The PDK used here is IHP SG13G2 with a modified .lib file: the timing, capacitance and power values were changed, while the .lef, .gds and wire RC files are unchanged. All results below are for the modified .lib, and differ from what the original PDK gives.

==> src/rtl/ex4_31_exerciser_if.sv <==
// Stimulus/response bus between the ex4_31 exerciser and the datapath it drives.
// The exerciser drives a..d and reads x/y back after the datapath latency.
interface ex4_31_exerciser_if;
    logic a;
    logic b;
    logic c;
    logic d;
    logic x;
    logic y;

    // Exerciser side: drives the vector, observes the response.
    modport master (output a, output b, output c, output d, input x, input y);
    // Datapath side: consumes the vector, returns the response.
    modport slave  (input a, input b, input c, input d, output x, output y);
endinterface

==> src/rtl/ex4_31_exerciser.sv <==
// Self-checking stimulus/response engine for the registered ex4_31 datapath.
// Walks every {a,b,c,d} pattern, checks x=(a&b)|c and y=~(x|d) after LATENCY
// cycles, counts mismatching vectors (saturating) and latches the first one.
//
// Bus semantics: there is no handshake. One vector is presented per cycle
// while busy in RUN; the response to the vector held during cycle k is
// sampled at the edge that ends cycle k+LATENCY. start is a level that is
// only looked at in IDLE or DONE.
module ex4_31_exerciser #(
    parameter int LATENCY     = 2,
    parameter int NUM_VECTORS = 16,
    parameter int ERR_W       = 5
) (
    input  logic                  clk,
    input  logic                  reset,
    input  logic                  start,
    ex4_31_exerciser_if.master    bus,
    output logic                  busy,
    output logic                  done,
    output logic                  pass,
    output logic [ERR_W-1:0]      err_count,
    output logic [3:0]            fail_vec,
    output logic [1:0]            state_dbg
);
    localparam int VW = $clog2(NUM_VECTORS + 1);
    localparam int DW = $clog2(LATENCY + 1);

    typedef enum logic [1:0] {
        IDLE  = 2'd0,
        RUN   = 2'd1,
        DRAIN = 2'd2,
        DONE  = 2'd3
    } state_t;

    state_t          state;
    logic [VW-1:0]   vec_cnt;     // vectors issued so far in this run
    logic [3:0]      vec_idx;     // next vector pattern, wraps mod 16
    logic [DW-1:0]   drain_cnt;

    // Expected-response pipe: one entry per cycle, tagged with its vector.
    logic [LATENCY-1:0] pipe_v;
    logic [LATENCY-1:0] pipe_x;
    logic [LATENCY-1:0] pipe_y;
    logic [3:0]         pipe_vec [LATENCY];

    logic             exp_x_now;
    logic             exp_y_now;
    logic             mismatch;
    logic [ERR_W-1:0] err_next;

    assign state_dbg = state;

    // Golden response for the vector currently on the bus, and the compare of
    // the oldest pipe entry against what the datapath returns this cycle.
    always_comb begin
        exp_x_now = (bus.a & bus.b) | bus.c;
        exp_y_now = ~(exp_x_now | bus.d);
        mismatch  = pipe_v[LATENCY-1] &&
                    ((bus.x != pipe_x[LATENCY-1]) || (bus.y != pipe_y[LATENCY-1]));
        err_next  = err_count;
        if (mismatch && (err_count != {ERR_W{1'b1}})) begin
            err_next = err_count + 1'b1;
        end
    end

    // Run-control FSM with registered stimulus, status and result outputs.
    always_ff @(posedge clk or posedge reset) begin
        if (reset) begin
            state     <= IDLE;
            bus.a     <= 1'b0;
            bus.b     <= 1'b0;
            bus.c     <= 1'b0;
            bus.d     <= 1'b0;
            busy      <= 1'b0;
            done      <= 1'b0;
            pass      <= 1'b0;
            err_count <= '0;
            fail_vec  <= '0;
            vec_cnt   <= '0;
            vec_idx   <= '0;
            drain_cnt <= '0;
            pipe_v    <= '0;
            pipe_x    <= '0;
            pipe_y    <= '0;
            for (int i = 0; i < LATENCY; i++) begin
                pipe_vec[i] <= '0;
            end
        end else begin
            // Shift the expected pipe; only cycles spent in RUN carry a vector.
            for (int i = LATENCY - 1; i > 0; i--) begin
                pipe_v[i]   <= pipe_v[i-1];
                pipe_x[i]   <= pipe_x[i-1];
                pipe_y[i]   <= pipe_y[i-1];
                pipe_vec[i] <= pipe_vec[i-1];
            end
            pipe_v[0]   <= (state == RUN);
            pipe_x[0]   <= exp_x_now;
            pipe_y[0]   <= exp_y_now;
            pipe_vec[0] <= {bus.a, bus.b, bus.c, bus.d};

            // Accumulate results; the first mismatch is the one with err_count still 0.
            err_count <= err_next;
            if (mismatch && (err_count == '0)) begin
                fail_vec <= pipe_vec[LATENCY-1];
            end

            case (state)
                IDLE, DONE: begin
                    if (start) begin
                        state     <= RUN;
                        {bus.a, bus.b, bus.c, bus.d} <= 4'd0;
                        vec_idx   <= 4'd1;
                        vec_cnt   <= VW'(1);
                        err_count <= '0;
                        fail_vec  <= '0;
                        pass      <= 1'b0;
                        done      <= 1'b0;
                        busy      <= 1'b1;
                        pipe_v    <= '0;
                    end
                end
                RUN: begin
                    if (vec_cnt == VW'(NUM_VECTORS)) begin
                        state     <= DRAIN;
                        {bus.a, bus.b, bus.c, bus.d} <= 4'd0;
                        drain_cnt <= '0;
                    end else begin
                        {bus.a, bus.b, bus.c, bus.d} <= vec_idx;
                        vec_idx <= vec_idx + 4'd1;
                        vec_cnt <= vec_cnt + 1'b1;
                    end
                end
                DRAIN: begin
                    if (drain_cnt == DW'(LATENCY - 1)) begin
                        state <= DONE;
                        busy  <= 1'b0;
                        done  <= 1'b1;
                        pass  <= (err_next == '0);
                    end else begin
                        drain_cnt <= drain_cnt + 1'b1;
                    end
                end
                default: state <= IDLE;
            endcase
        end
    end
endmodule

==> src/flat_wrapper.sv <==
// flat-port wrapper written by rule: the top's interface ports become plain ports
module ex4_31_exerciser_flat 
#(
    parameter int LATENCY     = 2,
    parameter int NUM_VECTORS = 16,
    parameter int ERR_W       = 5
)
  (clk, reset, start, busy, done, pass, err_count, fail_vec, state_dbg, bus_a, bus_b, bus_c, bus_d, bus_x, bus_y);
  ex4_31_exerciser_if bus_i ();
  input  logic clk;
  input  logic reset;
  input  logic start;
  output logic busy;
  output logic done;
  output logic pass;
  output logic [ERR_W-1:0] err_count;
  output logic [3:0] fail_vec;
  output logic [1:0] state_dbg;
  output wire logic [$bits(bus_i.a)-1:0] bus_a;
  output wire logic [$bits(bus_i.b)-1:0] bus_b;
  output wire logic [$bits(bus_i.c)-1:0] bus_c;
  output wire logic [$bits(bus_i.d)-1:0] bus_d;
  input wire logic [$bits(bus_i.x)-1:0] bus_x;
  input wire logic [$bits(bus_i.y)-1:0] bus_y;
  assign bus_a = bus_i.a;
  assign bus_b = bus_i.b;
  assign bus_c = bus_i.c;
  assign bus_d = bus_i.d;
  assign bus_i.x = bus_x;
  assign bus_i.y = bus_y;
  ex4_31_exerciser #(.LATENCY(LATENCY), .NUM_VECTORS(NUM_VECTORS), .ERR_W(ERR_W)) u_core (.clk(clk), .reset(reset), .start(start), .bus(bus_i), .busy(busy), .done(done), .pass(pass), .err_count(err_count), .fail_vec(fail_vec), .state_dbg(state_dbg));
endmodule
==> config.mk <==
export PLATFORM = ihp-sg13g2
export DESIGN_NAME = ex4_31_exerciser_flat
export DESIGN_NICKNAME = d
export VERILOG_FILES = /design/src/rtl/ex4_31_exerciser_if.sv /design/src/rtl/ex4_31_exerciser.sv /design/src/flat_wrapper.sv
export SDC_FILE = /design/constraint.sdc
export NUM_CORES = 1
export LEC_CHECK = 0
export ABC_AREA = 1
export BUFFER_PORTS_ARGS = -buffer_cell sg13g2_buf_2
export CAP_MARGIN = 10
export CORE_ASPECT_RATIO = 0.6
export CORE_MARGIN = 35
export CORE_UTILIZATION = 45
export DETAILED_ROUTE_END_ITERATION = 12
export LIB_FILES = /design/modified/sg13g2_stdcell_typ_1p20V_25C.lib
export PLACE_DENSITY = 0.69
export SYNTH_ARGS = -nofsm -noshare
export SYNTH_HDL_FRONTEND = slang
export SYNTH_SLANG_ARGS = --single-unit
==> constraint.sdc <==
create_clock -name clk -period 0.9 [get_ports clk]
set_clock_uncertainty 0.15 [all_clocks]
set_input_delay 0.09 -clock clk [delete_from_list [all_inputs] [get_ports clk]]
set_output_delay 0.09 -clock clk [all_outputs]
set_load 0.005 [all_outputs]
==> ihp-sg13g2_excerpts/config.mk <==
# Excerpt of ihp-sg13g2/config.mk
# A value set with ?= is a default, which the design's own settings replace.
export DONT_USE_CELLS += \
sg13g2_lgcp_1 \
sg13g2_sighold \
sg13g2_slgcp_1 \
sg13g2_dfrbp_2
export CORE_MARGIN ?= 17.5
export PLACE_DENSITY ?= 0.65
export MIN_ROUTING_LAYER    ?= Metal2
export MAX_ROUTING_LAYER    ?= Metal5
==> ihp-sg13g2_excerpts/tech.lef <==
# Excerpt of ihp-sg13g2/lef/sg13g2_tech.lef
LAYER Metal1
  TYPE ROUTING ;
  DIRECTION HORIZONTAL ;
  PITCH 0.42 ;
  WIDTH 0.16 ;
END Metal1
LAYER Metal2
  TYPE ROUTING ;
  DIRECTION VERTICAL ;
  PITCH 0.48 ;
  WIDTH 0.20 ;
END Metal2
LAYER Metal3
  TYPE ROUTING ;
  DIRECTION HORIZONTAL ;
  PITCH 0.42 ;
  WIDTH 0.20 ;
END Metal3
LAYER Metal4
  TYPE ROUTING ;
  DIRECTION VERTICAL ;
  PITCH 0.48 ;
  WIDTH 0.20 ;
END Metal4
LAYER Metal5
  TYPE ROUTING ;
  DIRECTION HORIZONTAL ;
  PITCH 0.42 ;
  WIDTH 0.20 ;
END Metal5
# Excerpt of ihp-sg13g2/lef/sg13g2_stdcell.lef
SITE CoreSite
  CLASS CORE ;
  SIZE 0.48 BY 3.78 ;
END CoreSite
==> ihp-sg13g2_excerpts/setRC.tcl <==
# Excerpt of ihp-sg13g2/setRC.tcl
# Resistance in kohm and capacitance in pF, per um of wire. Final timing uses extracted values instead.
set_layer_rc -layer Metal2 -resistance 2.53519E-03 -capacitance 1.69121E-04
set_layer_rc -layer Metal3 -resistance 1.54329E-03 -capacitance 1.82832E-04
set_layer_rc -layer Metal4 -resistance 6.31424E-04 -capacitance 1.66454E-04
set_layer_rc -layer Metal5 -resistance 6.84051E-04 -capacitance 8.57431E-05
set_wire_rc -signal -resistance 2.07259E-03 -capacitance 1.73072E-04
set_wire_rc -clock -resistance 2.48603E-03 -capacitance 1.44812E-04
==> ihp-sg13g2_excerpts/modified/cells.lib <==
/* Modified .lib (not the original IHP SG13G2 values) */
/* Excerpt of the modified library that the flow read. It holds, for a selection of cell families,
   the type with the most total area after synthesis of run 1. It also covers part of the worst
   setup path after layout of run 1. Delay tables are given for some arcs of that path, cut to the
   rows and columns near its slews and loads. Where several tables fit an arc's edges, the slowest
   sets its delay; tables that set no delay on this path are left out. The other tables are samples,
   cut to their first index points. Other cells, attributes and tables are omitted. */
/* /design/modified/sg13g2_stdcell_typ_1p20V_25C.lib (modified) */
library (sg13g2_stdcell_typ_1p20V_25C) {
  delay_model : table_lookup;
  capacitive_load_unit (1,pf);
  leakage_power_unit : "1pW";
  time_unit : "1ns";
  voltage_unit : "1V";
  nom_voltage : 1.2;
  power_lut_template (POWER_7x7ds1) {
    variable_1 : input_transition_time;
    variable_2 : total_output_net_capacitance;
  }
  lu_table_template (TIMING_DELAY_7x7ds1) {
    variable_1 : input_net_transition;
    variable_2 : total_output_net_capacitance;
  }
  power_lut_template (passive_POWER_7x1ds1) {
    variable_1 : input_transition_time;
  }
  cell (sg13g2_a21o_1) {
    area : 12.7008;
    pin (X) {
      direction : "output";
      function : "((A1*A2)+B1)";
      timing () {
        related_pin : "A1";
        timing_sense : positive_unate;
        timing_type : combinational;
        when : "!B1";
        cell_fall (TIMING_DELAY_7x7ds1) {
          index_1 ("0.0186, 0.0966");
          index_2 ("0.001, 0.0234, 0.039");
          values ( \
            "0.0644219, 0.108969, 0.133965", \
            "0.0853398, 0.130361, 0.15548" \
          );
        }
      }
    }
    pin (A1) {
      direction : "input";
      capacitance : 0.00252735;
    }
    pin (A2) {
      direction : "input";
      capacitance : 0.00261083;
    }
    pin (B1) {
      direction : "input";
      capacitance : 0.00244742;
    }
  }
  cell (sg13g2_a21oi_1) {
    area : 9.072;
    cell_leakage_power : 84.713;
    pin (Y) {
      direction : "output";
      function : "!((A1*A2)+B1)";
    }
    pin (A1) {
      direction : "input";
      capacitance : 0.00280295;
    }
    pin (A2) {
      direction : "input";
      capacitance : 0.00283603;
    }
    pin (B1) {
      direction : "input";
      capacitance : 0.00267681;
    }
  }
  cell (sg13g2_buf_1) {
    area : 7.2576;
    pin (X) {
      direction : "output";
      function : "A";
      timing () {
        related_pin : "A";
        timing_sense : positive_unate;
        timing_type : combinational;
        cell_rise (TIMING_DELAY_7x7ds1) {
          index_1 ("0.0186, 0.0966");
          index_2 ("0.001, 0.0234, 0.039");
          values ( \
            "0.0447308, 0.103784, 0.143002", \
            "0.0746769, 0.134305, 0.173588" \
          );
        }
      }
    }
    pin (A) {
      direction : "input";
      capacitance : 0.00190125;
    }
  }
  cell (sg13g2_buf_2) {
    area : 9.072;
    cell_leakage_power : 116.189;
    pin (X) {
      direction : "output";
      function : "A";
    }
    pin (A) {
      direction : "input";
      capacitance : 0.00220018;
    }
  }
  cell (sg13g2_dfrbpq_1) {
    area : 48.9888;
    cell_leakage_power : 439.044;
    pin (Q) {
      direction : "output";
      function : "IQ";
    }
    pin (CLK) {
      direction : "input";
      capacitance : 0.00193878;
      internal_power () {
        rise_power (passive_POWER_7x1ds1) {
          index_1 ("0.0186, 0.0966");
          values ( \
            "0.00983165, 0.00948784" \
          );
        }
      }
    }
    pin (D) {
      direction : "input";
      capacitance : 0.000993734;
    }
    pin (RESET_B) {
      direction : "input";
      capacitance : 0.00356066;
    }
    ff (IQ,IQN) {
      clear : "RESET_B'";
      clocked_on : "CLK";
      next_state : "D";
    }
  }
  cell (sg13g2_dfrbpq_2) {
    area : 50.8032;
    pin (Q) {
      direction : "output";
      function : "IQ";
      timing () {
        related_pin : "CLK";
        timing_sense : non_unate;
        timing_type : rising_edge;
        cell_fall (TIMING_DELAY_7x7ds1) {
          index_1 ("0.0186, 0.0966");
          index_2 ("0.001, 0.0468");
          values ( \
            "0.156788, 0.215419", \
            "0.192111, 0.250674" \
          );
        }
      }
    }
    pin (CLK) {
      direction : "input";
      capacitance : 0.00194534;
    }
    pin (D) {
      direction : "input";
      capacitance : 0.000996296;
    }
    pin (RESET_B) {
      direction : "input";
      capacitance : 0.0035915;
    }
    ff (IQ,IQN) {
      clear : "RESET_B'";
      clocked_on : "CLK";
      next_state : "D";
    }
  }
  cell (sg13g2_inv_1) {
    area : 5.4432;
    cell_leakage_power : 45.3623;
    pin (Y) {
      direction : "output";
      function : "!(A)";
      internal_power () {
        related_pin : "A";
        rise_power (POWER_7x7ds1) {
          index_1 ("0.0186, 0.0966");
          index_2 ("0.001, 0.0234");
          values ( \
            "0.00179168, 0.00230399", \
            "0.00179115, 0.0020188" \
          );
        }
      }
    }
    pin (A) {
      direction : "input";
      capacitance : 0.00275275;
    }
  }
  cell (sg13g2_inv_2) {
    area : 7.2576;
    pin (Y) {
      direction : "output";
      function : "!(A)";
      timing () {
        related_pin : "A";
        timing_sense : negative_unate;
        timing_type : combinational;
        cell_rise (TIMING_DELAY_7x7ds1) {
          index_1 ("0.0186, 0.0966");
          index_2 ("0.001, 0.0468");
          values ( \
            "0.0180606, 0.0851451", \
            "0.0340001, 0.127983" \
          );
        }
      }
    }
    pin (A) {
      direction : "input";
      capacitance : 0.00544788;
    }
  }
  cell (sg13g2_nand2_1) {
    area : 7.2576;
    cell_leakage_power : 87.7452;
    pin (Y) {
      direction : "output";
      function : "!(A*B)";
      internal_power () {
        related_pin : "B";
        rise_power (POWER_7x7ds1) {
          index_1 ("0.0186, 0.0966, 0.174");
          index_2 ("0.001, 0.0234, 0.039");
          values ( \
            "0.00289641, 0.00311548, 0.00307883", \
            "0.00266989, 0.00291335, 0.00292106", \
            "0.00284264, 0.00282178, 0.00287688" \
          );
        }
      }
    }
    pin (A) {
      direction : "input";
      capacitance : 0.00219331;
    }
    pin (B) {
      direction : "input";
      capacitance : 0.00226337;
    }
  }
  cell (sg13g2_nand2_2) {
    area : 10.8864;
    pin (Y) {
      direction : "output";
      function : "!(A*B)";
      timing () {
        related_pin : "A";
        timing_sense : negative_unate;
        timing_type : combinational;
        cell_fall (TIMING_DELAY_7x7ds1) {
          index_1 ("0.0186, 0.0966, 0.174");
          index_2 ("0.001, 0.0468");
          values ( \
            "0.0199865, 0.0925106", \
            "0.0350382, 0.122317", \
            "0.0435308, 0.148207" \
          );
        }
      }
    }
    pin (A) {
      direction : "input";
      capacitance : 0.00424963;
    }
    pin (B) {
      direction : "input";
      capacitance : 0.00434198;
    }
  }
  cell (sg13g2_nand3_1) {
    area : 9.072;
    pin (Y) {
      direction : "output";
      function : "!(A*B*C)";
      timing () {
        related_pin : "A";
        timing_sense : negative_unate;
        timing_type : combinational;
        cell_fall (TIMING_DELAY_7x7ds1) {
          index_1 ("0.0186, 0.0966, 0.174");
          index_2 ("0.001, 0.0234");
          values ( \
            "0.0316293, 0.129775", \
            "0.0499828, 0.156298", \
            "0.0616559, 0.181677" \
          );
        }
      }
    }
    pin (A) {
      direction : "input";
      capacitance : 0.00218863;
    }
    pin (B) {
      direction : "input";
      capacitance : 0.00228721;
    }
    pin (C) {
      direction : "input";
      capacitance : 0.00226417;
    }
  }
  cell (sg13g2_nor2_1) {
    area : 7.2576;
    cell_leakage_power : 102.825;
    pin (Y) {
      direction : "output";
      function : "!(A+B)";
    }
    pin (A) {
      direction : "input";
      capacitance : 0.00209807;
    }
    pin (B) {
      direction : "input";
      capacitance : 0.00201415;
    }
  }
  cell (sg13g2_nor2_2) {
    area : 10.8864;
    pin (Y) {
      direction : "output";
      function : "!(A+B)";
      timing () {
        related_pin : "B";
        timing_sense : negative_unate;
        timing_type : combinational;
        cell_fall (TIMING_DELAY_7x7ds1) {
          index_1 ("0.0186, 0.0966");
          index_2 ("0.001, 0.0234");
          values ( \
            "0.0167935, 0.0404688", \
            "0.0328383, 0.0739923" \
          );
        }
      }
    }
    pin (A) {
      direction : "input";
      capacitance : 0.00400429;
    }
    pin (B) {
      direction : "input";
      capacitance : 0.00386698;
    }
  }
  cell (sg13g2_o21ai_1) {
    area : 9.072;
    cell_leakage_power : 107.644;
    pin (Y) {
      direction : "output";
      function : "!((A1+A2)*B1)";
      timing () {
        related_pin : "A1";
        timing_sense : negative_unate;
        timing_type : combinational;
        cell_rise (TIMING_DELAY_7x7ds1) {
          index_1 ("0.0186, 0.0966, 0.174");
          index_2 ("0.001, 0.0234, 0.039");
          values ( \
            "0.0715204, 0.239281, 0.354153", \
            "0.102023, 0.273954, 0.389129", \
            "0.121856, 0.303629, 0.419225" \
          );
        }
      }
    }
    pin (A1) {
      direction : "input";
      capacitance : 0.00337155;
    }
    pin (A2) {
      direction : "input";
      capacitance : 0.0033406;
    }
    pin (B1) {
      direction : "input";
      capacitance : 0.00320963;
    }
  }
  cell (sg13g2_xnor2_1) {
    area : 14.5152;
    cell_leakage_power : 112.965;
    pin (Y) {
      direction : "output";
      function : "!(A^B)";
      timing () {
        related_pin : "A";
        timing_sense : non_unate;
        timing_type : combinational;
        cell_rise (TIMING_DELAY_7x7ds1) {
          index_1 ("0.0186, 0.0966, 0.174");
          index_2 ("0.001, 0.0234, 0.039");
          values ( \
            "0.056028, 0.192007, 0.284637", \
            "0.0843959, 0.22514, 0.318145", \
            "0.102019, 0.253758, 0.347566" \
          );
        }
      }
    }
    pin (A) {
      direction : "input";
      capacitance : 0.00539692;
    }
    pin (B) {
      direction : "input";
      capacitance : 0.00488478;
    }
  }
}
Results with the modified .lib:
Yosys cells after proc, flatten, opt, wreduce, memory -nomap -nowiden:

Cells that the tools add are included.

* output and inout bits: 18
* bits of input ports: 5
* ROM bits: 0
* bits in registers: 43
* bits in latches: 0
* memories kept: 0
* logic and storage cells: 92
* memory bits (writable): 0

* muxes and demuxes: 37
* $add $sub $neg: 4
* shift operators: 0
* multipliers: 0
* bitwise logic cells: 4
* reduce and logical (&&, ||, !) cells: 16
* $lt $le $gt $ge: 0
* equality and inequality tests: 13
* divide/modulo/power cells: 0

Operators with widths (number)
* two-way mux 5 bit: 5
* two-way mux 4 bit: 5
* two-way mux 2 bit: 7
* one-hot mux 1 bit (2 select lines): 7
* AND reduction 3 bit: 4
* adder 5 x 1 -> 5 bit (second input constant): 2
* zero test 5 bit: 2
* one-hot mux 5 bit (2 select lines): 1
* two-way mux 1 bit: 9
* != test 2 bit (second input constant): 4
* one-hot mux 4 bit (2 select lines): 1
* one-hot mux 2 bit (3 select lines): 1
* nonzero test 2 bit: 3
* == test 5 bit (second input constant): 1
* != test 5 bit (second input constant): 1
* adder 4 x 1 -> 4 bit (second input constant): 1
* == test 2 x 1 -> 1 bit (second input constant): 2
* == test 2 bit (second input constant): 2
* one-hot mux 2 bit (2 select lines): 1
* logical AND 1 bit: 3
* adder 2 x 1 -> 2 bit (second input constant): 1
* zero test 2 bit: 1
* != test 1 bit: 2
* != test 2 x 1 -> 1 bit (second input constant): 1
* other kinds (6): 7

Logic depth before layout (Yosys ltp):

Gate-level depths: netlist of run 1.

* word-level depth: 8
* mapped depth: 11
* gate-level depth less buffers: 11

Worst setup path before layout of run 1:

No wires, ideal clock.

* path kind: reg2reg
* start point: reg u_core.state[0] (netlist: u_core.state_dbg[0])
* end point: reg u_core.vec_cnt[3]
* path buffers: 0
* cell stages (with the launch flop): 8
* path slack: 45 ps
* period minus slack after synthesis: 855 ps
* setup time: 109 ps
* required time: 641 ps
* arrival time: 597 ps
* cells stage by stage: dfrbpq_1 inv_2 nor2_2 nand2_2 nand2_2 nand3_1 a21o_1 nor2_2

* longest elaborated chain between the ends: 4
* elaborated cells on any way between the ends: 9
* classes of those cells: eq/ne (4); mux (1); reduce/logical (4)

RTL lines
* from (decl): RTL line ex4_31_exerciser.sv:35 `state_t state;`
* from (signal assigned): RTL line ex4_31_exerciser.sv:69 `state <= IDLE;`
* from (signal assigned): RTL line ex4_31_exerciser.sv:110 `state <= RUN;`
* from (signal assigned): RTL line ex4_31_exerciser.sv:124 `state <= DRAIN;`
* == test 2 bit or zero test 2 bit (tied branches): RTL line ex4_31_exerciser.sv:107 `case (state)`
* OR reduction 2 bit: RTL line ex4_31_exerciser.sv:107
* != test 2 bit (no source line) or nonzero test 2 bit (tied branches)
* AND reduction 3 bit (no source line)
* to (signal assigned): RTL line ex4_31_exerciser.sv:130 `vec_cnt <= vec_cnt + 1'b1;`
* to (decl): RTL line ex4_31_exerciser.sv:36 `logic [VW-1:0] vec_cnt;`

Parallel ways exist; a longest one is shown, timed or not.
A chain may end at the register's enable or synchronous reset.

Worst setup path in the final report of run 1:

Same ends and word-level chain as after synthesis.

The excerpt's cells in the synthesized netlist of run 1:

Instances and area
* dfrbpq_1: number 43, area of all instances 2106.5 um^2
* nand2_1: number 27, area of all instances 196.0 um^2
* inv_1: number 31, area of all instances 168.7 um^2
* a21oi_1: number 15, area of all instances 136.1 um^2
* nand3_1: number 13, area of all instances 117.9 um^2
* o21ai_1: number 12, area of all instances 108.9 um^2
* nor2_1: number 10, area of all instances 72.6 um^2
* a21o_1: number 5, area of all instances 63.5 um^2
* nor2_2: number 4, area of all instances 43.5 um^2
* nand2_2: number 3, area of all instances 32.7 um^2
* xnor2_1: number 2, area of all instances 29.0 um^2
* inv_2: number 2, area of all instances 14.5 um^2
* buf_2: number 1, area of all instances 9.1 um^2
* buf_1: number 1, area of all instances 7.3 um^2
* types not in the excerpt (7): number 19, area of all instances 194.1 um^2
* all cells: number 188, area of all instances 3300.4 um^2

Cell delays on the worst setup path of the routed design of run 1:

Loads are pin plus wire capacitance. Wire resistance can move a delay away from a plain table lookup.

* path kind: reg2reg
* launch clock arrival: 0.1847 ns

Arc by arc
* dfrbpq_2: pins CLK to Q, edges rise to fall, input wire delay 0.0000 ns, slew at the input 0.0343 ns, load 0.0153 pF, arc delay 0.1822 ns, output arrival 0.3669 ns
* inv_2: pins A to Y, edges fall to rise, input wire delay 0.0001 ns, slew at the input 0.0342 ns, load 0.0116 pF, arc delay 0.0379 ns, output arrival 0.4048 ns
* nor2_2: pins B to Y, edges rise to fall, input wire delay 0.0001 ns, slew at the input 0.0327 ns, load 0.0176 pF, arc delay 0.0395 ns, output arrival 0.4444 ns
* nor2_2: pins B to Y, edges fall to rise, input wire delay 0.0001 ns, slew at the input 0.0344 ns, load 0.0098 pF, arc delay 0.0536 ns, output arrival 0.4980 ns
* nand2_2: pins A to Y, edges rise to fall, input wire delay 0.0001 ns, slew at the input 0.0496 ns, load 0.0170 pF, arc delay 0.0532 ns, output arrival 0.5514 ns
* nand2_2: pins A to Y, edges fall to rise, input wire delay 0.0001 ns, slew at the input 0.0464 ns, load 0.0200 pF, arc delay 0.0417 ns, output arrival 0.5931 ns
* buf_1: pins A to X, edges rise to rise, input wire delay 0.0002 ns, slew at the input 0.0384 ns, load 0.0034 pF, arc delay 0.0587 ns, output arrival 0.6520 ns
* nand3_1: pins A to Y, edges rise to fall, input wire delay 0.0000 ns, slew at the input 0.0220 ns, load 0.0087 pF, arc delay 0.0663 ns, output arrival 0.7184 ns
* a21o_1: pins A1 to X, edges fall to fall, input wire delay 0.0001 ns, slew at the input 0.0678 ns, load 0.0042 pF, arc delay 0.0840 ns, output arrival 0.8024 ns
* nor2_2: pins B to Y, edges fall to rise, input wire delay 0.0000 ns, slew at the input 0.0217 ns, load 0.0032 pF, arc delay 0.0329 ns, output arrival 0.8354 ns

* arrival time: 0.8354 ns
* required time: 0.8303 ns
* path slack: -0.0051 ns

Results with the modified .lib:
==> results of run 1 <==
metrics by stage:
| stage | utilization, % | cell area, um2 | hold slack, ns | TNS, ns | instances |
|---|---|---|---|---|---|
| floorplan | - | 3300 | 0.00145 | 0 | 188 |
| global placement | 55.6 | 3710 | 0.0221 | -0.00889 | 238 |
| finish | 62.0 | 4140 | 0.0260 | -0.00508 | 271 |
| global route | 62.0 | 4140 | 0.0330 | -0.704 | 271 |
| CTS | 59.3 | 3960 | 0.0255 | 0 | 259 |
| detailed placement | 55.6 | 3710 | 0.0216 | -0.0755 | 238 |
logic make-up after synthesis:
| kind of cell | Yosys count | synth area share, % |
|---|---|---|
| buf+inv | 35 | 6.05 |
| compound gates | 33 | 9.79 |
| flops | 43 | 63.8 |
| simple gates | 75 | 19.5 |
| xor+xnor | 2 | 0.880 |
worst paths after layout:
check,start,depth (start not counted),end
max in group asynchronous,reset,5,u_core.pipe_y[1]
hold / removal,u_core.pipe_vec[5],0,u_core.pipe_vec[1]
setup / recovery,u_core.state_dbg[0],9,u_core.vec_cnt[3]
hold reg to reg,u_core.pipe_vec[5],0,u_core.pipe_vec[1]
min in group asynchronous,reset,3,u_core.pipe_x[1]
setup reg to reg,u_core.state_dbg[0],9,u_core.vec_cnt[3]
final cells by class:
| class | count | area [um2] | share of cell area [%] |
|---|---|---|---|
| multi-input combinational | 110 | 1050 | 25.3 |
| timing repair buffer | 71 | 610 | 14.7 |
| sequential | 43 | 2110 | 51.1 |
| inverter | 33 | 203 | 4.91 |
| clock buffer | 14 | 167 | 4.03 |
power by group:
part / internal (mW) / switching, mW / total [mW]
Combinational: 1.00 / 0.782 / 1.79
Sequential: 3.07 / 0.183 / 3.25
Clock: 0.578 / 0.337 / 0.916
critical path: cells and delay by family, from the launching register on:
kind / cells / cell delay [ns]
DFF: 1 / 0.18
AOI/OAI and AO/OA: 1 / 0.08
and+or+nand+nor: 6 / 0.28
buffers and inverters: 2 / 0.10
sequential cells by signal (all words and copies together), names as in the netlist:
name	flops
u_core.bus.d	1
u_core.pipe_y	2
u_core.pipe_x	2
u_core.fail_vec	4
u_core.drain_cnt	2
u_core.err_count	5
u_core.pipe_vec	8
u_core.bus.b	1
u_core.done	1
u_core.state_dbg	2
u_core.vec_idx	4
u_core.pipe_v	2
u_core.pass	1
u_core.bus.a	1
u_core.bus.c	1
u_core.vec_cnt	5
u_core.busy	1
per-layer routing:
metal / vias up / GRT usage, %
Metal5: - / 0
Metal2: 640 / 7.33
Metal3: 8 / 5.22
Metal1: 806 / -
Metal4: 0 / 0
cells in the final DEF, fill, tap and decap left out, drive strengths merged:
master / synthesis / final
o21ai: 12 / 12
a21o: 5 / 5
dfrbpq: 43 / 43
nand4: 4 / 4
nor2b: 2 / 2
inv: 33 / 33
nor4: 1 / 1
xnor2: 2 / 2
nor3: 5 / 5
nand2: 30 / 30
buf: 2 / 83
a221oi: 1 / 1
a21oi: 15 / 15
nor2: 14 / 14
dlygate4sd3: 0 / 2
nand3: 13 / 13
nand2b: 6 / 6
what timing repair did:
action                     CTS  global route
hold endpoints to repair     2             0
resized for setup            3            30
pin swaps                    2            11
hold buffers                 2             0
setup endpoints to repair   10            24
setup buffers                5            14
==> reports/results.ini, run 1 <==
[clock_tree]
htreeDepth = 3
cts_root_buf = buf_4
clk_path_buf_depth = 2
path_clk_slew_ns = 0.04
cts.sinks = 43
worstSkewPairLatency_ns = 0.19
numCtsBuffers = 9
cts_tree = built

[die]
start_util_pct = 49.4
coreArea_um2 = 6680
die_w_um = 181
die_h_um = 136
num_tap_cells = 0
io-pin-count = 23
rows = 16
dieArea_um2 = 24600

[sta]
hold_viol_final = 0
setup_viol = 1
worst_pin_slew_ns = 0.142
worst_slack_ns = -0.00508
final_max_slew_viol_count = 0
fanout_violations = 0
min_period_ns = 0.905
fmax_mhz = 1100
maxSlewHeadroom_pct = 94.3
timing.final.crit_share_pct = 101
rsz0062_at_grt = true

[route]
route.detailed.drc = 0
wl_per_cell_um = 21.0
vias_per_cell = 5.37
wl_metal2_um = 3180
drt-initial-drc-count = 36
dr.pass1.iters = 4
ant_nets = 0
highest-signal-layer = Metal4
metal4_length_um = 16
vias = 1454
route.metal3.wl_um = 2490
drt_wl_total_um = 5690

[critical_path]
crit_chain = inv_2, nor2_2, nor2_2, nand2_2, nand2_2, buf_1, nand3_1, a21o_1, nor2_2
setup.worst_path.class = flop to flop
end_kind = flop
cp.required_ns = 0.83
crit_top_cell = nor2_2
start_kind = flop
crit_path_top_delay_cell = dfrbpq_2
cp_data_arrival_time_ns = 0.84
cp_slowest_stage_delay_ns = 0.18
r2r_slack_ns = -0.005
path_max_fanout = 6

[pwr]
irDropWorstVdd_mv = 9.11
p_leak_nw = 120
p_total_mw = 5.96
p_per_area_nw_per_um2 = 1440

[yosys]
netlist_area_um2 = 3300
synth_cell_type_count = 21
ys_top_cells_by_area = dfrbpq_1 64%, nand2_1 5.9%, inv_1 5.1%
yosys_register_bits = 43
yosysMostFrequentCell = dfrbpq_1
synth.largest_area_cell = dfrbpq_1
syn_inst = 188
synthTopCellsByCount = 43 x dfrbpq_1, 31 x inv_1, 27 x nand2_1
synth-seq-area-share_pct = 63.8
synth_ff_type = dfrbpq_1
synthesis.nets = 193
netlist.area_leader.share_pct = 63.8
ys_warn_count = 1
syn_avg_cell_area_um2 = 17.6

[run_status]
failed_checks = setup timing
status = finished with violations

[run]
maxCapViolations = 0

[finish]
fill_cells = 361
nNetsFinal = 273
syn2layout_area_growth_pct = 25.5
n_antenna_cell = 0
drive_above_1_share_pct = 28.8

[global_route]
antenna_found_initial = 0
grt_max_degree = 9
grt_pass1_wl_um = 8680
grt_overflow = 0
grt_pass1_vias = 1469
globalRouteTotalUtil_pct = 3.07

[worst_hold_path]
min_path_type = flop to flop

[place]
io_buffers = 22
dpl.hpwl_um = 4160
place_congestion = 0.492
place_ws_ns = -0.0156

No activity file was read; power rests on OpenSTA's default activity.
==> run 2: changes to the inputs <==
- GPL_TIMING_DRIVEN: default -> 0
Results with the modified .lib:
==> run 2 against run 1 <==
Compared with the run above: the flow still finishes with violations (setup timing); via count up 3.0%; critical path depth unchanged; hold slack better by 0.0042 ns; sequential share of layout area decreased by 0.60 points; die area unchanged; combinational power grew 11%; critical path type unchanged; largest power group unchanged.
==> reports/results.ini, run 2 (synthesis gave the netlist of run 1 again) <==
[die]
num_tap_cells = 0  ; unchanged
dieArea_um2 = 24600  ; unchanged
io-pin-count = 23  ; unchanged
die_h_um = 136  ; unchanged
coreArea_um2 = 6680  ; unchanged
die_w_um = 181  ; unchanged
rows = 16  ; unchanged
start_util_pct = 49.4  ; unchanged

[critical_path]
cp.required_ns = 0.82  ; about the same
worst-path-stages = 9  ; unchanged
start_kind = flop
crit_path_start = u_core.state_dbg[0]
crit_path_end = u_core.vec_idx[1]
r2r_start = u_core.state_dbg[0]
crit_path_top_delay_cell = dfrbpq_2
crit_family = simple AND/OR/NAND/NOR gates
crit_chain = inv_2, nor2_2, buf_1, nand2_2, buf_2, buf_8, nor2_2, nor2_2, nor3_2
reg2reg_depth = 9  ; unchanged
cp_slowest_stage_delay_ns = 0.18  ; about the same
end_kind = flop
cp.buffers_inverters = 4  ; +2
cp_data_arrival_time_ns = 0.92  ; +0.08 ns
r2r_slack_ns = -0.10  ; -0.10 ns
setup.worst_path.class = flop to flop
path_max_fanout = 5  ; -1
r2r_end = u_core.vec_idx[1]
crit_top_cell = nor2_2

[clock_tree]
clk_path_buf_depth = 2  ; unchanged
htreeDepth = 3  ; unchanged
numCtsBuffers = 9  ; unchanged
cts.sinks = 43  ; unchanged
cts_root_buf = buf_4
path_clk_slew_ns = 0.03  ; about the same
cts_tree = built
worstSkewPairLatency_ns = 0.19  ; about the same

[finish]
stdcell_count = 271  ; unchanged
syn2layout_area_growth_pct = 27.0
reg.largest.list = u_core.pipe_vec: 8 flops, u_core.err_count: 5 flops, u_core.vec_cnt: 5 flops
fin_area_um2 = 4190  ; +1.3%
top_register = u_core.pipe_vec
nNetsFinal = 273  ; unchanged
drive_above_1_share_pct = 26.9  ; -1.8 points
final_common_cell = buf_1
multi_input_area_um2 = 1040  ; -0.87%
mostFrequentLayoutCells = 43 x buf_1, 38 x dfrbpq_1, 26 x buf_2
n_antenna_cell = 0  ; unchanged
largest_reg_flops = 8  ; unchanged
register_area_um2 = 2120  ; about the same
fill_cells = 347  ; -3.9%

[route]
route.detailed.drc = 0  ; unchanged
drt_wl_total_um = 6070  ; +6.7%
wl_per_cell_um = 22.4  ; +6.7%
vias_per_cell = 5.52  ; +3.0%
ant_nets = 0  ; unchanged
drt-initial-drc-count = 62  ; +72%
dr.pass1.iters = 4  ; unchanged
route.metal3.wl_um = 2590  ; +4.1%
vias = 1497  ; +3.0%
wl_metal2_um = 3350  ; +5.4%
metal4_length_um = 123  ; +670%

[sta]
fanout_violations = 0  ; unchanged
min_period_ns = 1.00  ; +0.0961 ns
finalSetupTns_ns = -0.705  ; -0.700 ns
hold_viol_final = 0  ; unchanged
timing.final.crit_share_pct = 111  ; +11 points
maxSlewHeadroom_pct = 93.4  ; -0.90 points
fmax_mhz = 999  ; -9.6%
worst_pin_slew_ns = 0.165  ; +0.0226 ns
rsz0062_at_grt = true
final_max_slew_viol_count = 0  ; unchanged
worst_slack_ns = -0.101  ; -0.0961 ns
setup_viol = 21  ; +20

[pwr]
p_per_area_nw_per_um2 = 1470  ; +2.4%
irDropWorstVdd_mv = 7.43  ; -18%
p_leak_nw = 120  ; +0.39%
p_total_mw = 6.18  ; +3.7%

[run]
maxCapViolations = 0  ; unchanged

[place]
place_area_um2 = 3570  ; -3.9%
dp.cells = 219  ; -8.0%
dpl.hpwl_um = 4170  ; +0.28%
io_buffers = 22  ; unchanged
place_congestion = 0.490  ; -0.37%
place_ws_ns = -0.194  ; -0.179 ns

[global_route]
antenna_found_initial = 0  ; unchanged
grt_max_degree = 9  ; unchanged
globalRouteTotalUtil_pct = 3.26  ; +0.19 points
grt_pass1_wl_um = 9020  ; +4.0%
grt_overflow = 0  ; unchanged
grt_pass1_vias = 1465  ; -0.27%

[run_status]
status = finished with violations
failed_checks = setup timing

[worst_hold_path]
min_path_type = flop to flop

-- run 2: cell types whose count changed in the layout (fill, tap and decap cells not counted), moves of 2 or more --
cell    before  now
buf_1       40   43
nor2_1       5    7
buf_8        1    5
inv_4        1    3
inv_2       10    8
buf_2       33   26
nor2_2       9    7
-- run 2: cell type report --
type                       count  share of cell area, %
sequential                    43                   50.5
multi-input combinational    110                   24.8
timing repair buffer          69                   15.0
inverter                      33                   5.02
clock buffer                  14                   3.98
buffer                         2                  0.779
-- run 2: routing by layer --
| metal | part of all wire [%] | vias up | global-route usage [%] |
|---|---|---|---|
| Metal4 | 2.0 | 0 | 0 |
| Metal2 | 55 | 670 | 8.19 |
| Metal5 | 0 | - | 0 |
| Metal3 | 43 | 22 | 5.23 |
| Metal1 | - | 805 | - |
-- run 2: worst min path at each step --
stage,from,end,slack [ns],depth (start not counted)
after global routing,u_core.pipe_vec[7],u_core.pipe_vec[3],0.03,0
after detailed placement,u_core.pipe_x[0],u_core.pipe_x[1],0.02,0
after CTS,bus_y,u_core.err_count[3],0.02,6
final,u_core.pipe_vec[4],u_core.pipe_vec[0],0.03,0
after floorplan,start,u_core.err_count[3],0.001,1
after global placement,u_core.pipe_vec[5],u_core.pipe_vec[1],0.02,0
-- run 2: what timing repair did --
action	in CTS	in global routing
hold endpoints to repair	2	0
hold buffers	2	0
pin swaps	12	7
setup buffers	26	12
gates resized for setup	21	19
setup endpoints to repair	22	28
-- run 2: power breakdown --
group	internal [mW]	switching, mW
combinational	1.15	0.836
sequential	3.07	0.201
clock	0.578	0.341
total	4.80	1.38
-- run 2: per-stage QoR --
step                      hold WS, ns  utilization (%)
after floorplan               0.00145                -
after global placement         0.0215             52.4
after detailed placement       0.0221             53.4
after CTS                      0.0226             60.3
after global routing           0.0307             62.8
final                          0.0302             62.8
==> run 3: changes to the inputs <==
- ABC_AREA: 1 -> default
Results with the modified .lib:
==> run 3 against run 2 <==
Compared with the run above: flip-flop and latch count did not move; sequential share of layout area rose by 1.4 points; count of clock-buffer cells in the layout did not move; critical path depth fell by 2; highest routed layer is now Metal5; register-to-register slack improved by 0.06 ns; synthesized cell count fell by 16%; critical endpoint is now u_core.bus.a; non-clock buffer count fell by 3; the run still ends with setup timing unresolved; combinational power rose by 16%.
==> reports/results.ini, run 3 <==
[critical_path]
path_max_fanout = 5  ; unchanged
end_kind = flop
crit_path_top_delay_cell = dfrbpq_2
cp_data_arrival_time_ns = 0.86  ; -0.06 ns
setup.worst_path.class = flop to flop
start_kind = flop
crit_chain = buf_1, buf_8, nor2b_2, o21ai_1, buf_2, nand2_1, o21ai_1
crit_top_cell = o21ai_1
cp_slowest_stage_delay_ns = 0.20  ; +0.02 ns
cp.required_ns = 0.82  ; about the same

[route]
metal4_length_um = 133  ; +8.1%
drt_wl_total_um = 6380  ; +5.2%
vias_per_cell = 6.15  ; +11%
wl_metal2_um = 3640  ; +8.8%
ant_nets = 0  ; unchanged
wl_per_cell_um = 27.2  ; +21%
vias = 1445  ; -3.5%
drt-initial-drc-count = 80  ; +29%
route.detailed.drc = 0  ; unchanged
route.metal3.wl_um = 2580  ; -0.73%
dr.pass1.iters = 4  ; unchanged
highest-signal-layer = Metal5

[place]
io_buffers = 22  ; unchanged
dpl.hpwl_um = 4310  ; +3.4%
dp.cells = 190  ; -13%
place_congestion = 0.492  ; +0.41%

[sta]
worst_pin_slew_ns = 0.177  ; +0.0122 ns
fmax_mhz = 1060  ; +5.9%
final_max_slew_viol_count = 0  ; unchanged
min_period_ns = 0.945  ; -0.0557 ns
worst_slack_ns = -0.0455  ; +0.0557 ns
timing.final.crit_share_pct = 105  ; -6.2 points
hold_viol_final = 0  ; unchanged
rsz0062_at_grt = true
fanout_violations = 0  ; unchanged
maxSlewHeadroom_pct = 92.9  ; -0.49 points
finalSetupTns_ns = -0.166  ; +0.539 ns
setup_viol = 11  ; -48%

[die]
start_util_pct = 49.2  ; -0.19 points
die_w_um = 180  ; -0.25%
io-pin-count = 23  ; unchanged
rows = 16  ; unchanged
coreArea_um2 = 6650  ; -0.43%
num_tap_cells = 0  ; unchanged
die_h_um = 136  ; -0.20%
dieArea_um2 = 24500  ; -0.45%

[clock_tree]
clk_path_buf_depth = 2  ; unchanged
htreeDepth = 3  ; unchanged
path_clk_slew_ns = 0.04  ; about the same
cts_root_buf = buf_4
numCtsBuffers = 9  ; unchanged
cts.sinks = 43  ; unchanged
worstSkewPairLatency_ns = 0.19  ; about the same
cts_tree = built

[finish]
final_common_cell = buf_1
drive_above_1_share_pct = 31.5  ; +4.6 points
syn2layout_area_growth_pct = 25.1
nNetsFinal = 237  ; -13%
top_register = u_core.pipe_vec
largest_reg_flops = 8  ; unchanged
reg.largest.list = u_core.pipe_vec: 8 flops, u_core.err_count: 5 flops, u_core.vec_cnt: 5 flops
n_antenna_cell = 0  ; unchanged
stdcell_count = 235  ; -13%
mostFrequentLayoutCells = 38 x buf_1, 34 x dfrbpq_1, 27 x buf_2

[global_route]
grt_max_degree = 9  ; unchanged
grt_overflow = 0  ; unchanged
antenna_found_initial = 0  ; unchanged
grt_pass1_wl_um = 9800  ; +8.6%
grt_pass1_vias = 1446  ; -1.3%
globalRouteTotalUtil_pct = 3.54  ; +0.28 points

[yosys]
syn_avg_cell_area_um2 = 20.8  ; +19%
netlist.area_leader.share_pct = 64.4  ; +0.53 points
synth.largest_area_cell = dfrbpq_1
yosys_register_bits = 43  ; unchanged
synth_cell_type_count = 28  ; +33%
synthesis.nets = 162  ; -16%
yosysMostFrequentCell = dfrbpq_1
ys_warn_count = 1  ; unchanged
synthTopCellsByCount = 43 x dfrbpq_1, 16 x a21oi_1, 12 x nand3_1, 12 x o21ai_1, 9 x nand2_1
synth_ff_type = dfrbpq_1
synth-seq-area-share_pct = 64.4  ; +0.53 points
syn_inst = 157  ; -16%
ys_top_cells_by_area = dfrbpq_1 64%, a21oi_1 4.4%, nand3_1 3.3%
netlist_area_um2 = 3270  ; -0.82%

[pwr]
p_per_area_nw_per_um2 = 1690  ; +15%
irDropWorstVdd_mv = 25.9  ; +250%
p_leak_nw = 124  ; +3.4%
p_total_mw = 6.92  ; +12%

[run]
maxCapViolations = 0  ; unchanged

[run_status]
status = finished with violations
failed_checks = setup timing

[worst_hold_path]
min_path_type = flop to flop

run 3: metal layers:
metal	up-vias	GRT usage [%]
Metal5	-	0
Metal1	741	-
Metal3	29	5.35
Metal2	672	9.23
Metal4	3	0.0914
run 3: timing repair:
| item | 4_1_cts | 5_1_grt |
|---|---|---|
| hold buffers | 2 | 0 |
| pin swaps | 13 | 34 |
| endpoints found under the hold margin | 3 | 0 |
| setup buffers | 19 | 16 |
| endpoints found under the setup margin | 29 | 28 |
| gates resized for setup | 32 | 12 |
run 3: cell families after synthesis:
family	count (synthesis)	synth area share, %
buffers and inverters	13	4.55
xor gates and xnor gates	6	2.66
AOI/OAI and AO/OA	41	12.8
and+or+nand+nor	54	15.6
DFF	43	64.4
run 3: final cells by class:
cell class / instances / area (um2)
Timing Repair Buffer: 66 / 610
Buffer: 2 / 47.2
Multi-Input combinational cell: 101 / 1090
Fill cell: 343 / 2550
Clock buffer: 14 / 167
Sequential cell: 43 / 2120
Inverter: 9 / 56.2
run 3: path summary, 6_finish.rpt:
path / startpoint / to / slack, ns / cells after the start
max in group asynchronous: reset / u_core.busy / 0.14 / 5
worst max register to register: u_core.state_dbg[1] / u_core.bus.a / -0.05 / 7
min in group asynchronous: reset / u_core.vec_idx[3] / 0.05 / 3
worst min register to register: u_core.pipe_vec[7] / u_core.pipe_vec[3] / 0.03 / 0
worst max-delay path: u_core.state_dbg[1] / u_core.bus.a / -0.05 / 7
worst min-delay path: u_core.pipe_vec[7] / u_core.pipe_vec[3] / 0.03 / 0
run 3: stage by stage:
stage | hold WS [ns] | utilization (%) | area, um2 | setup WS, ns
2_1_floorplan | 0.00214 | - | 3270 | 0.0278
5_1_grt | 0.0260 | 61.6 | 4090 | -0.102
3_3_place_gp | 0.0216 | 52.3 | 3470 | -0.0326
4_1_cts | 0.0257 | 60.2 | 4000 | -0.0656
3_5_place_dp | 0.0221 | 53.5 | 3550 | -0.327
6_report | 0.0261 | 61.6 | 4090 | -0.0455
run 3: worst max-delay path: cells and delay by family, from the launching register on:
family                 cells  cell delay (ns)
flip-flops                 1             0.20
AND/OR/NAND/NOR            2             0.06
AO/OA/AOI/OAI              2             0.14
buffers and inverters      3             0.26
run 3: power by group:
part | internal (mW) | total [mW] | switching [mW]
Combinational | 1.31 | 2.30 | 0.990
Clock | 0.578 | 0.929 | 0.350
Sequential | 3.38 | 3.69 | 0.309
Total | 5.27 | 6.92 | 1.65
